Note: the PDK is modified. The flow below ran on ASAP7 with modified .lib files, in which the cells' delays, pin capacitances and power were randomly rescaled. The results are therefore not those of the original ASAP7. The other PDK files (.lef, .gds, wire RC) are unchanged.

<file path="config.mk">
export PLATFORM = asap7
export DESIGN_NAME = mod_cache_mux
export DESIGN_NICKNAME = d
export VERILOG_FILES = /design/src/rtl/mod_cache_mux.sv
export SDC_FILE = /design/constraint.sdc
export NUM_CORES = 1
export LEC_CHECK = 0
export BC_NLDM_LIB_FILES = /design/modified/asap7sc7p5t_AO_RVT_FF_nldm_211120.lib /design/modified/asap7sc7p5t_INVBUF_RVT_FF_nldm_220122.lib /design/modified/asap7sc7p5t_OA_RVT_FF_nldm_211120.lib /design/modified/asap7sc7p5t_SIMPLE_RVT_FF_nldm_211120.lib /design/modified/asap7sc7p5t_SEQ_RVT_FF_nldm_220123.lib
export BUFFER_PORTS_ARGS = -buffer_cell BUFx2_ASAP7_75t_R
export CAP_MARGIN = 15
export CORE_MARGIN = 1.5
export CORE_UTILIZATION = 43
export CORNER = BC
export CTS_BUF_LIST = BUFx4_ASAP7_75t_R
export DETAILED_ROUTE_END_ITERATION = 8
export GPL_TIMING_DRIVEN = 1
export PLACE_DENSITY_LB_ADDON = 0.05
export SKIP_CTS_REPAIR_TIMING = 1
export SLEW_MARGIN = 5
export SYNTH_ARGS = -nofsm -noshare
export SYNTH_HDL_FRONTEND = slang
export SYNTH_SLANG_ARGS = --single-unit
export TNS_END_PERCENT = 20
</file>
<file path="constraint.sdc">
# times in ps, capacitances in fF
create_clock -name clk -period 110 [get_ports clk]
set_input_delay 5.5 -clock clk [delete_from_list [all_inputs] [get_ports clk]]
set_output_delay 5.5 -clock clk [all_outputs]
set_load 0.5 [all_outputs]
</file>
<file path="src/rtl/mod_cache_mux.sv">
// mod_cache_mux: two-processor arbitration mux onto one shared cache port.
// Writes are blocked during reset and during the cycle after an owner change.
module mod_cache_mux #(
    parameter int DW = 16,
    parameter int AW = 16
) (
    input  logic          clk,
    input  logic          rst,
    input  logic          sel,
    input  logic [AW-1:0] proc1_Addr,
    input  logic [DW-1:0] proc1_DataIn,
    input  logic          proc1_WE,
    input  logic [AW-1:0] proc2_Addr,
    input  logic [DW-1:0] proc2_DataIn,
    input  logic          proc2_WE,
    input  logic [DW-1:0] cache_DataOut,
    output logic [AW-1:0] cache_Addr,
    output logic [DW-1:0] cache_DataIn,
    output logic          cache_WE,
    output logic [DW-1:0] proc1_DataOut,
    output logic [DW-1:0] proc2_DataOut
);
    logic sel_q;

    always_comb begin
        cache_Addr   = sel ? proc2_Addr : proc1_Addr;
        cache_DataIn = sel ? proc2_DataIn : proc1_DataIn;
        cache_WE     = !rst && (sel == sel_q) && (sel ? proc2_WE : proc1_WE);
    end

    always_ff @(posedge clk) begin
        if (rst) begin
            sel_q         <= 1'b0;
            proc1_DataOut <= '0;
            proc2_DataOut <= '0;
        end else begin
            sel_q <= sel;
            if (sel) proc2_DataOut <= cache_DataOut;
            else     proc1_DataOut <= cache_DataOut;
        end
    end
endmodule

</file>
<file path="asap7_excerpts/config.mk">
# Excerpt of asap7/config.mk
# A value set with ?= is a default, which the design's own settings replace.
export DONT_USE_CELLS          = *x1p*_ASAP7* *xp*_ASAP7*
export DONT_USE_CELLS          += SDF* ICG*
export IO_PLACER_H             ?= M4
export IO_PLACER_V             ?= M5
export PLACE_DENSITY ?= 0.60
export MIN_ROUTING_LAYER       ?= M2
export MIN_CLK_ROUTING_LAYER   ?= M4
export MAX_ROUTING_LAYER       ?= M7
</file>
<file path="asap7_excerpts/tech.lef">
# Excerpt of asap7/lef/asap7_tech_1x_201209.lef
LAYER M2
  TYPE ROUTING ;
  DIRECTION HORIZONTAL ;
  WIDTH 0.018 ;
  PITCH 0.045 0.036 ;
END M2
LAYER M3
  TYPE ROUTING ;
  DIRECTION VERTICAL ;
  PITCH 0.036 ;
  WIDTH 0.018 ;
END M3
LAYER M4
  TYPE ROUTING ;
  DIRECTION HORIZONTAL ;
  PITCH 0.048 ;
  WIDTH 0.024 ;
END M4
LAYER M5
  TYPE ROUTING ;
  DIRECTION VERTICAL ;
  PITCH 0.048 ;
  WIDTH 0.024 ;
END M5
LAYER M6
  TYPE ROUTING ;
  DIRECTION HORIZONTAL ;
  PITCH 0.064 ;
  WIDTH 0.032 ;
END M6
LAYER M7
  TYPE ROUTING ;
  DIRECTION VERTICAL ;
  PITCH 0.064 ;
  WIDTH 0.032 ;
  TYPE ROUTING ;
  DIRECTION VERTICAL ;
END M7
# Excerpt of asap7/lef/asap7sc7p5t_28_R_1x_220121a.lef
SITE asap7sc7p5t
  CLASS CORE ;
  SIZE 0.054 BY 0.270 ;
END asap7sc7p5t
</file>
<file path="asap7_excerpts/setRC.tcl">
# Excerpt of asap7/setRC.tcl
# kohm/um and fF/um, for estimates until the routed wires are extracted.
set_layer_rc -layer M2 -resistance 4.62311E-02 -capacitance 1.84542E-01
set_layer_rc -layer M3 -resistance 3.63251E-02 -capacitance 1.53955E-01
set_layer_rc -layer M4 -resistance 2.03083E-02 -capacitance 1.89434E-01
set_layer_rc -layer M5 -resistance 1.93005E-02 -capacitance 1.71593E-01
set_layer_rc -layer M6 -resistance 1.18619E-02 -capacitance 1.76146E-01
set_layer_rc -layer M7 -resistance 1.25311E-02 -capacitance 1.47030E-01
set_wire_rc -signal -resistance 3.23151E-02 -capacitance 1.73323E-01
set_wire_rc -clock -resistance 5.13971E-02 -capacitance 1.44549E-01
</file>
<file path="asap7_excerpts/modified/cells.lib">
/* modified .lib: these are not the original PDK's values */
/* An excerpt, not the whole library; the values are the modified ones that the flow read. It holds,
   for a selection of cell families, the type with the most instances after synthesis. Some cells of
   the worst setup path after synthesis are included. Delay tables are given for some arcs of that
   path, cut to the rows and columns near its slews and loads. Of an arc's conditions, only those
   that set its delay on the path are kept. Further tables are examples, with their first few index
   points only. Units and nominal conditions, the same in each file, are given once. Other cells,
   attributes and tables are omitted. */
/* /design/modified/asap7sc7p5t_AO_RVT_FF_nldm_211120.lib (modified) */
library (asap7sc7p5t_AO_RVT_FF_nldm_211120) {
  delay_model : table_lookup;
  capacitive_load_unit (1,ff);
  leakage_power_unit : "1pW";
  time_unit : "1ps";
  voltage_unit : "1V";
  input_threshold_pct_fall : 50;
  input_threshold_pct_rise : 50;
  nom_voltage : 0.77;
  output_threshold_pct_fall : 50;
  output_threshold_pct_rise : 50;
  slew_lower_threshold_pct_fall : 10;
  slew_lower_threshold_pct_rise : 10;
  slew_upper_threshold_pct_fall : 90;
  slew_upper_threshold_pct_rise : 90;
  lu_table_template (delay_template_7x7_x1) {
    variable_1 : input_net_transition;
    variable_2 : total_output_net_capacitance;
  }
  cell (AO21x1_ASAP7_75t_R) {
    area : 0.08748;
    leakage_power () {
      value : 105.799;
    }
    pin (Y) {
      direction : output;
      function : "(A1 * A2) + (B)";
      timing () {
        related_pin : "A1";
        timing_sense : positive_unate;
        timing_type : combinational;
        cell_rise (delay_template_7x7_x1) {
          index_1 ("5, 10");
          index_2 ("0.72, 1.44");
          values ( \
            "10.2136, 12.0977", \
            "10.9408, 12.8281" \
          );
        }
      }
    }
    pin (A1) {
      direction : input;
      capacitance : 0.79361;
    }
    pin (A2) {
      direction : input;
      capacitance : 0.811741;
    }
    pin (B) {
      direction : input;
      capacitance : 0.812113;
    }
  }
}
/* /design/modified/asap7sc7p5t_INVBUF_RVT_FF_nldm_220122.lib (modified) */
library (asap7sc7p5t_INVBUF_RVT_FF_nldm_211120) {
  lu_table_template (delay_template_7x7_x1) {
    variable_1 : input_net_transition;
    variable_2 : total_output_net_capacitance;
  }
  cell (BUFx2_ASAP7_75t_R) {
    area : 0.0729;
    leakage_power () {
      value : 131.338;
    }
    pin (Y) {
      direction : output;
      function : "A";
      timing () {
        related_pin : "A";
        timing_sense : positive_unate;
        timing_type : combinational;
        cell_rise (delay_template_7x7_x1) {
          index_1 ("5, 10");
          index_2 ("1.44, 2.88, 5.76");
          values ( \
            "13.603, 16.0545, 20.4017", \
            "15.2375, 17.6828, 22.0326" \
          );
        }
      }
    }
    pin (A) {
      direction : input;
      capacitance : 0.588583;
    }
  }
  cell (INVx1_ASAP7_75t_R) {
    area : 0.04374;
    leakage_power () {
      value : 60.9923;
    }
    pin (Y) {
      direction : output;
      function : "!A";
      timing () {
        related_pin : "A";
        timing_sense : negative_unate;
        timing_type : combinational;
        cell_rise (delay_template_7x7_x1) {
          index_1 ("5, 10");
          index_2 ("0.72, 1.44, 2.88");
          values ( \
            "4.58177, 6.32393, 9.73535", \
            "5.88563, 7.80744, 11.2035" \
          );
        }
      }
    }
    pin (A) {
      direction : input;
      capacitance : 0.629019;
    }
  }
}
/* /design/modified/asap7sc7p5t_OA_RVT_FF_nldm_211120.lib (modified) */
library (asap7sc7p5t_OA_RVT_FF_nldm_211120) {
  lu_table_template (delay_template_7x7_x1) {
    variable_1 : input_net_transition;
    variable_2 : total_output_net_capacitance;
  }
  power_lut_template (power_template_7x7_x1) {
    variable_1 : input_transition_time;
    variable_2 : total_output_net_capacitance;
  }
  cell (OA211x2_ASAP7_75t_R) {
    area : 0.11664;
    leakage_power () {
      value : 193.371;
    }
    pin (Y) {
      direction : output;
      function : "(A1 * B * C) + (A2 * B * C)";
      timing () {
        related_pin : "C";
        timing_sense : positive_unate;
        timing_type : combinational;
        when : "(A1 * A2 * B)";
        cell_fall (delay_template_7x7_x1) {
          index_1 ("5, 10");
          index_2 ("1.44, 2.88, 5.76");
          values ( \
            "38.2726, 42.3678, 48.8741", \
            "40.4255, 44.5395, 51.0639" \
          );
        }
      }
      internal_power () {
        related_pin : "C";
        when : "(!A1 * A2 * B)";
        rise_power (power_template_7x7_x1) {
          index_1 ("5, 10");
          index_2 ("1.44, 2.88");
          values ( \
            "0.217684, 0.223375", \
            "0.215665, 0.221163" \
          );
        }
      }
    }
    pin (A1) {
      direction : input;
      capacitance : 0.687281;
    }
    pin (A2) {
      direction : input;
      capacitance : 0.724432;
    }
    pin (B) {
      direction : input;
      capacitance : 0.555012;
    }
    pin (C) {
      direction : input;
      capacitance : 0.568021;
    }
  }
}
/* /design/modified/asap7sc7p5t_SIMPLE_RVT_FF_nldm_211120.lib (modified) */
library (asap7sc7p5t_SIMPLE_RVT_FF_nldm_250407) {
  lu_table_template (delay_template_7x7) {
    variable_1 : input_net_transition;
    variable_2 : total_output_net_capacitance;
  }
  power_lut_template (power_template_7x7) {
    variable_1 : input_transition_time;
    variable_2 : total_output_net_capacitance;
  }
  cell (AND2x2_ASAP7_75t_R) {
    area : 0.08748;
    cell_leakage_power : 93.2173;
    leakage_power () {
      value : 93.2173;
    }
    pin (Y) {
      direction : output;
      function : "(A * B)";
      timing () {
        related_pin : "A";
        timing_sense : positive_unate;
        timing_type : combinational;
        cell_rise (delay_template_7x7) {
          index_1 ("5, 10, 20");
          index_2 ("1.44, 2.88, 5.76");
          values ( \
            "12.021, 14.0794, 17.6301", \
            "12.8234, 14.8798, 18.4258", \
            "14.2554, 16.3227, 19.8792" \
          );
        }
      }
      internal_power () {
        related_pin : "B";
        rise_power (power_template_7x7) {
          index_1 ("5, 10");
          index_2 ("1.44, 2.88, 5.76");
          values ( \
            "0.461979, 0.477406, 0.492255", \
            "0.454994, 0.468478, 0.48483" \
          );
        }
      }
    }
    pin (A) {
      direction : input;
      capacitance : 0.51463;
    }
    pin (B) {
      direction : input;
      capacitance : 0.52508;
    }
  }
  cell (NAND2x1_ASAP7_75t_R) {
    area : 0.08748;
    cell_leakage_power : 111.725;
    leakage_power () {
      value : 111.725;
    }
    pin (Y) {
      direction : output;
      function : "(!A) + (!B)";
      timing () {
        related_pin : "B";
        timing_sense : negative_unate;
        timing_type : combinational;
        cell_fall (delay_template_7x7) {
          index_1 ("10, 20, 40");
          index_2 ("0.72, 1.44");
          values ( \
            "5.4067, 7.00076", \
            "6.54803, 8.66404", \
            "7.84205, 10.6818" \
          );
        }
      }
    }
    pin (A) {
      direction : input;
      capacitance : 1.02503;
    }
    pin (B) {
      direction : input;
      capacitance : 1.02652;
    }
  }
  cell (OR2x2_ASAP7_75t_R) {
    area : 0.08748;
    cell_leakage_power : 170.878;
    leakage_power () {
      value : 170.878;
    }
    pin (Y) {
      direction : output;
      function : "(A) + (B)";
      timing () {
        related_pin : "A";
        timing_sense : positive_unate;
        timing_type : combinational;
        cell_rise (delay_template_7x7) {
          index_1 ("5, 10, 20");
          index_2 ("1.44, 2.88");
          values ( \
            "13.7124, 15.9734", \
            "15.2106, 17.4659", \
            "18.0345, 20.2896" \
          );
        }
      }
    }
    pin (A) {
      direction : input;
      capacitance : 0.545413;
    }
    pin (B) {
      direction : input;
      capacitance : 0.54344;
    }
  }
}
/* /design/modified/asap7sc7p5t_SEQ_RVT_FF_nldm_220123.lib (modified) */
library (asap7sc7p5t_SEQ_RVT_FF_nldm_220123) {
  lu_table_template (delay_template_7x7) {
    variable_1 : input_net_transition;
    variable_2 : total_output_net_capacitance;
  }
  power_lut_template (passive_power_template_7x1) {
    variable_1 : input_transition_time;
  }
  cell (DFFHQNx1_ASAP7_75t_R) {
    area : 0.2916;
    leakage_power () {
      value : 233.582;
    }
    pin (QN) {
      direction : output;
      function : "IQN";
      timing () {
        related_pin : "CLK";
        timing_sense : non_unate;
        timing_type : rising_edge;
        cell_rise (delay_template_7x7) {
          index_1 ("5, 10");
          index_2 ("1.44, 2.88, 5.76");
          values ( \
            "44.8743, 51.4648, 62.4959", \
            "46.7294, 53.3274, 64.3833" \
          );
        }
      }
    }
    pin (CLK) {
      direction : input;
      capacitance : 0.647292;
      internal_power () {
        when : "(!D * !QN)";
        fall_power (passive_power_template_7x1) {
          index_1 ("5, 10");
          values ( \
            "0.795632, 0.78921" \
          );
        }
      }
    }
    pin (D) {
      direction : input;
      capacitance : 0.770474;
    }
    ff (IQN,IQNN) {
      clocked_on : "CLK";
      next_state : "!D";
    }
  }
}
</file>
(results with the modified .lib)
The excerpt's cells in the synthesized netlist
{"cell_type": "AND2x2", "n": 35, "total_area_um2": 3.062}
{"cell_type": "INVx1", "n": 34, "total_area_um2": 1.487}
{"cell_type": "DFFHQNx1", "n": 33, "total_area_um2": 9.623}
{"cell_type": "AO21x1", "n": 32, "total_area_um2": 2.799}
{"cell_type": "OA211x2", "n": 31, "total_area_um2": 3.616}
{"cell_type": "NAND2x1", "n": 16, "total_area_um2": 1.400}
{"cell_type": "OR2x2", "n": 15, "total_area_um2": 1.312}
{"cell_type": "BUFx2", "n": 8, "total_area_um2": 0.583}
{"cell_type": "types not in the excerpt (6)", "n": 13, "total_area_um2": 1.531}
{"cell_type": "total", "n": 217, "total_area_um2": 25.413}

Slew, load and delay along the worst setup path after synthesis
Ideal clock, no wire load.
{"block": "synth_launch", "path_type": "register to register", "launch_clock_arrival_ps": 0.0}
{"cell_type": "DFFHQNx1", "pins": "CLK->QN", "edges": "rise->rise", "input_transition_ps": 0.0, "fanout": 2, "output_load_fF": 1.65, "arc_delay_ps": 44.0, "t_out_ps": 44.0}
{"cell_type": "NAND2x1", "pins": "B->Y", "edges": "rise->fall", "input_transition_ps": 22.6, "fanout": 1, "output_load_fF": 0.56, "arc_delay_ps": 6.2, "t_out_ps": 50.2}
{"cell_type": "OA211x2", "pins": "C->Y", "edges": "fall->fall", "input_transition_ps": 7.9, "fanout": 1, "output_load_fF": 0.77, "arc_delay_ps": 37.6, "t_out_ps": 87.8}
{"block": "synth_capture", "arrival_ps": 87.8, "t_required_ps": 95.9, "slack_ps": 8.1}

(results with the modified .lib)
==> run metrics <==
share of flip-flops with an asynchronous set or reset=0%; pre-CTS WS=-6.063 ps; boundary pin count=150; Clock Tree Root=BUFx4; final clock skew=0 ps; M2 WL=~230 µm; clock-pin slew on the worst setup and hold paths=between 15 and 20 ps; worst endpoint required time=105 ps; Synth Register Bits=33; FMAX=6419 MHz; via count of the first global-routing pass=2422; routed via count divided by cell count=between 5 and 6; transition time of the tightest slew-check pin=between 20 and 30 ps; DRT Wirelength=790 µm; overall routing resource usage=between 8 and 9%; clock sink total=33; highest-delay cell along the critical path=DFFHQNx1; startpoint-to-endpoint class of the critical path=reg2out; detailed placer's ending HPWL=673.1 µm; cell type with the largest total area after synthesis=DFFHQNx1; vertical die dimension=10.69 µm; worst path arrival time=~150 ps; number of endpoints with negative hold slack in the final report=0; worst path buffer plus inverter count=2; Cells after Synth=217; post-detailed-route count of antenna-violating nets=0; top post-synthesis cells by count=35 x AND2x2, 34 x INVx1, 33 x DFFHQNx1, 32 x AO21x1, 31 x OA211x2; outcome=finished with violations; setup slack after layout=-45.79 ps; Max Root-Sink Buffers=2; iteration-0 DRC count of the detailed router=54; Routed M4 length=87 µm; Finish-stage setup viols=33; delay of the slowest cell on the worst path=49 ps; peak supply drop=between 7 and 8 mV; antenna fix cells=0; Avg Synthesized Cell Area=0.1171 µm²; die extent in x=10.69 µm; Core Area=just under 60 µm²; kind of cell adding the most delay to the critical path=flip-flops; pwr dens=28930 nW/µm²; most frequent cell after synthesis=AND2x2; DR vias=2552; worst skew pair latency=44 ps; start point of the worst min-delay path=cache_DataOut[4]; gpl congestion=0.5490; worst hold slack across all endpoints=1.253 ps; crit path time final=155.8 ps; total gr overflow=0; Worst setup startpoint=sel_q$_SDFF_PP0_; element type at the critical path end=primary output; overall power after layout=1.218 mW; Maximum Capacitance Violations=0; number of standard-cell rows in the floorplan=28; Cell Chain, Critical Path=INVx1, AND3x1, OA21x2, BUFx3; number of H-tree levels=2; CTS Buf Count=5; fraction of layout cells with a size suffix above 1=approximately 71%; primary flip-flop cell chosen by synthesis mapping=DFFHQNx1; pin count of the biggest net entering global routing=23; TritonCTS clock tree=done; sequential area share after synthesis=37.87%; overall die area=114.2 µm²; worst r2r src=proc2_DataOut[1]$_SDFFE_PP0P_; DRC violations left=0; main area contributors after synthesis=DFFHQNx1 38%, OA211x2 14%, AND2x2 12%; worst rel slew slack=between 90% and 100%; violated checks=setup timing; DRT Pass-1 Iters=4; Post-Synthesis Cell Area=between 20 and 30 µm²; Initial Util=43.84%; first-pass GRT wire length=1165 µm; M3 routed wirelength=about 360 µm; Final Max Slew Viols=0; Net Count, Synth=slightly above 300; number of buffers inserted by port buffering=149; sort of element at the start of the critical path=register; period utilization=141.6%; Static Leakage=40.40 nW; Wirelength per Cell=1.699 µm; largest fanout on the critical path=2; Total Nets Final=494; count of different cell masters after synthesis=14; area share of the largest cell type after synthesis=37.87%; growth of design area from synthesis to finish=65.63%; total of warnings raised by yosys=1; setup repair after global routing missed its margin=true; worst hold path type=in2reg
==> cells by family (layout without fill, tap and decap cells) <==
group	count (synthesis)	in the layout	share of synthesized area, %
compound gates	65	65	26.05
simple gates	68	68	23.41
buf+inv	51	243	12.68
flops	33	33	37.87
==> path summary, 6_finish.rpt <==
kind | to | depth (start not counted) | slack, ps
max | cache_WE | 4 | -46
min | proc2_DataOut[4]$_SDFFE_PP0P_ | 3 | 1
max reg2reg | proc2_DataOut[1]$_SDFFE_PP0P_ | 3 | 1
min reg2reg | proc1_DataOut[8]$_SDFFE_PP0N_ | 2 | 66
==> flip-flops by register name (all words and copies together) (netlist names) <==
name,flops
proc2_DataOut,16
proc1_DataOut,16
sel_q,1
==> stage by stage <==
stage               instance area, µm²  TNS (ps)  utilization [%]  instances
global route                     42.09    -468.3            72.61        465
detailed placement               38.49    -120.5            66.40        426
finish                           42.09    -333.1            72.61        465
floorplan                        25.41         0                -        217
CTS                              39.16    -391.5            67.56        433
global placement                 38.49    -93.14            66.40        426
==> cell type report <==
class	count	area (µm²)
fill	348	15.88
clock inverter	2	0.1604
timing repair buffer	201	16.01
multi-input combinational	133	12.57
inverter	35	1.589
tap	56	1.633
sequential	33	9.623
clock buffer	5	0.5103
==> where the power goes <==
part	switching, mW	internal [mW]	total [mW]
Combinational	0.138	0.240	0.379
Sequential	0.0141	0.524	0.538
Clock	0.181	0.120	0.301
Total	0.333	0.884	1.22
==> worst reg2reg max path, stage by stage (launching register included) <==
cell and delay [ps]:
DFFHQNx1 49, BUFx3 18, NAND2x1 6, OA211x2 28
==> placed cells by master, fill, tap and decap left out, drive strengths merged <==
master,n
AND2,35
AND3,2
AO21,32
BUF,206
DFFHQN,33
INV,37
NAND2,16
OA21,2
OA211,31
OR2,15
==> routing by layer <==
| metal | up-vias | track usage [%] | share of wire, % |
|---|---|---|---|
| M6 | 0 | 0 | 0 |
| M2 | 1147 | 13.66 | 29 |
| M3 | 207 | 15.75 | 45 |
| M5 | 0 | 5.867 | 15 |
| M4 | 118 | 4.950 | 11 |
| M1 | 1080 | - | - |
| M7 | - | 0 | 0 |
Note: power is estimated with default switching activity, not from simulation.
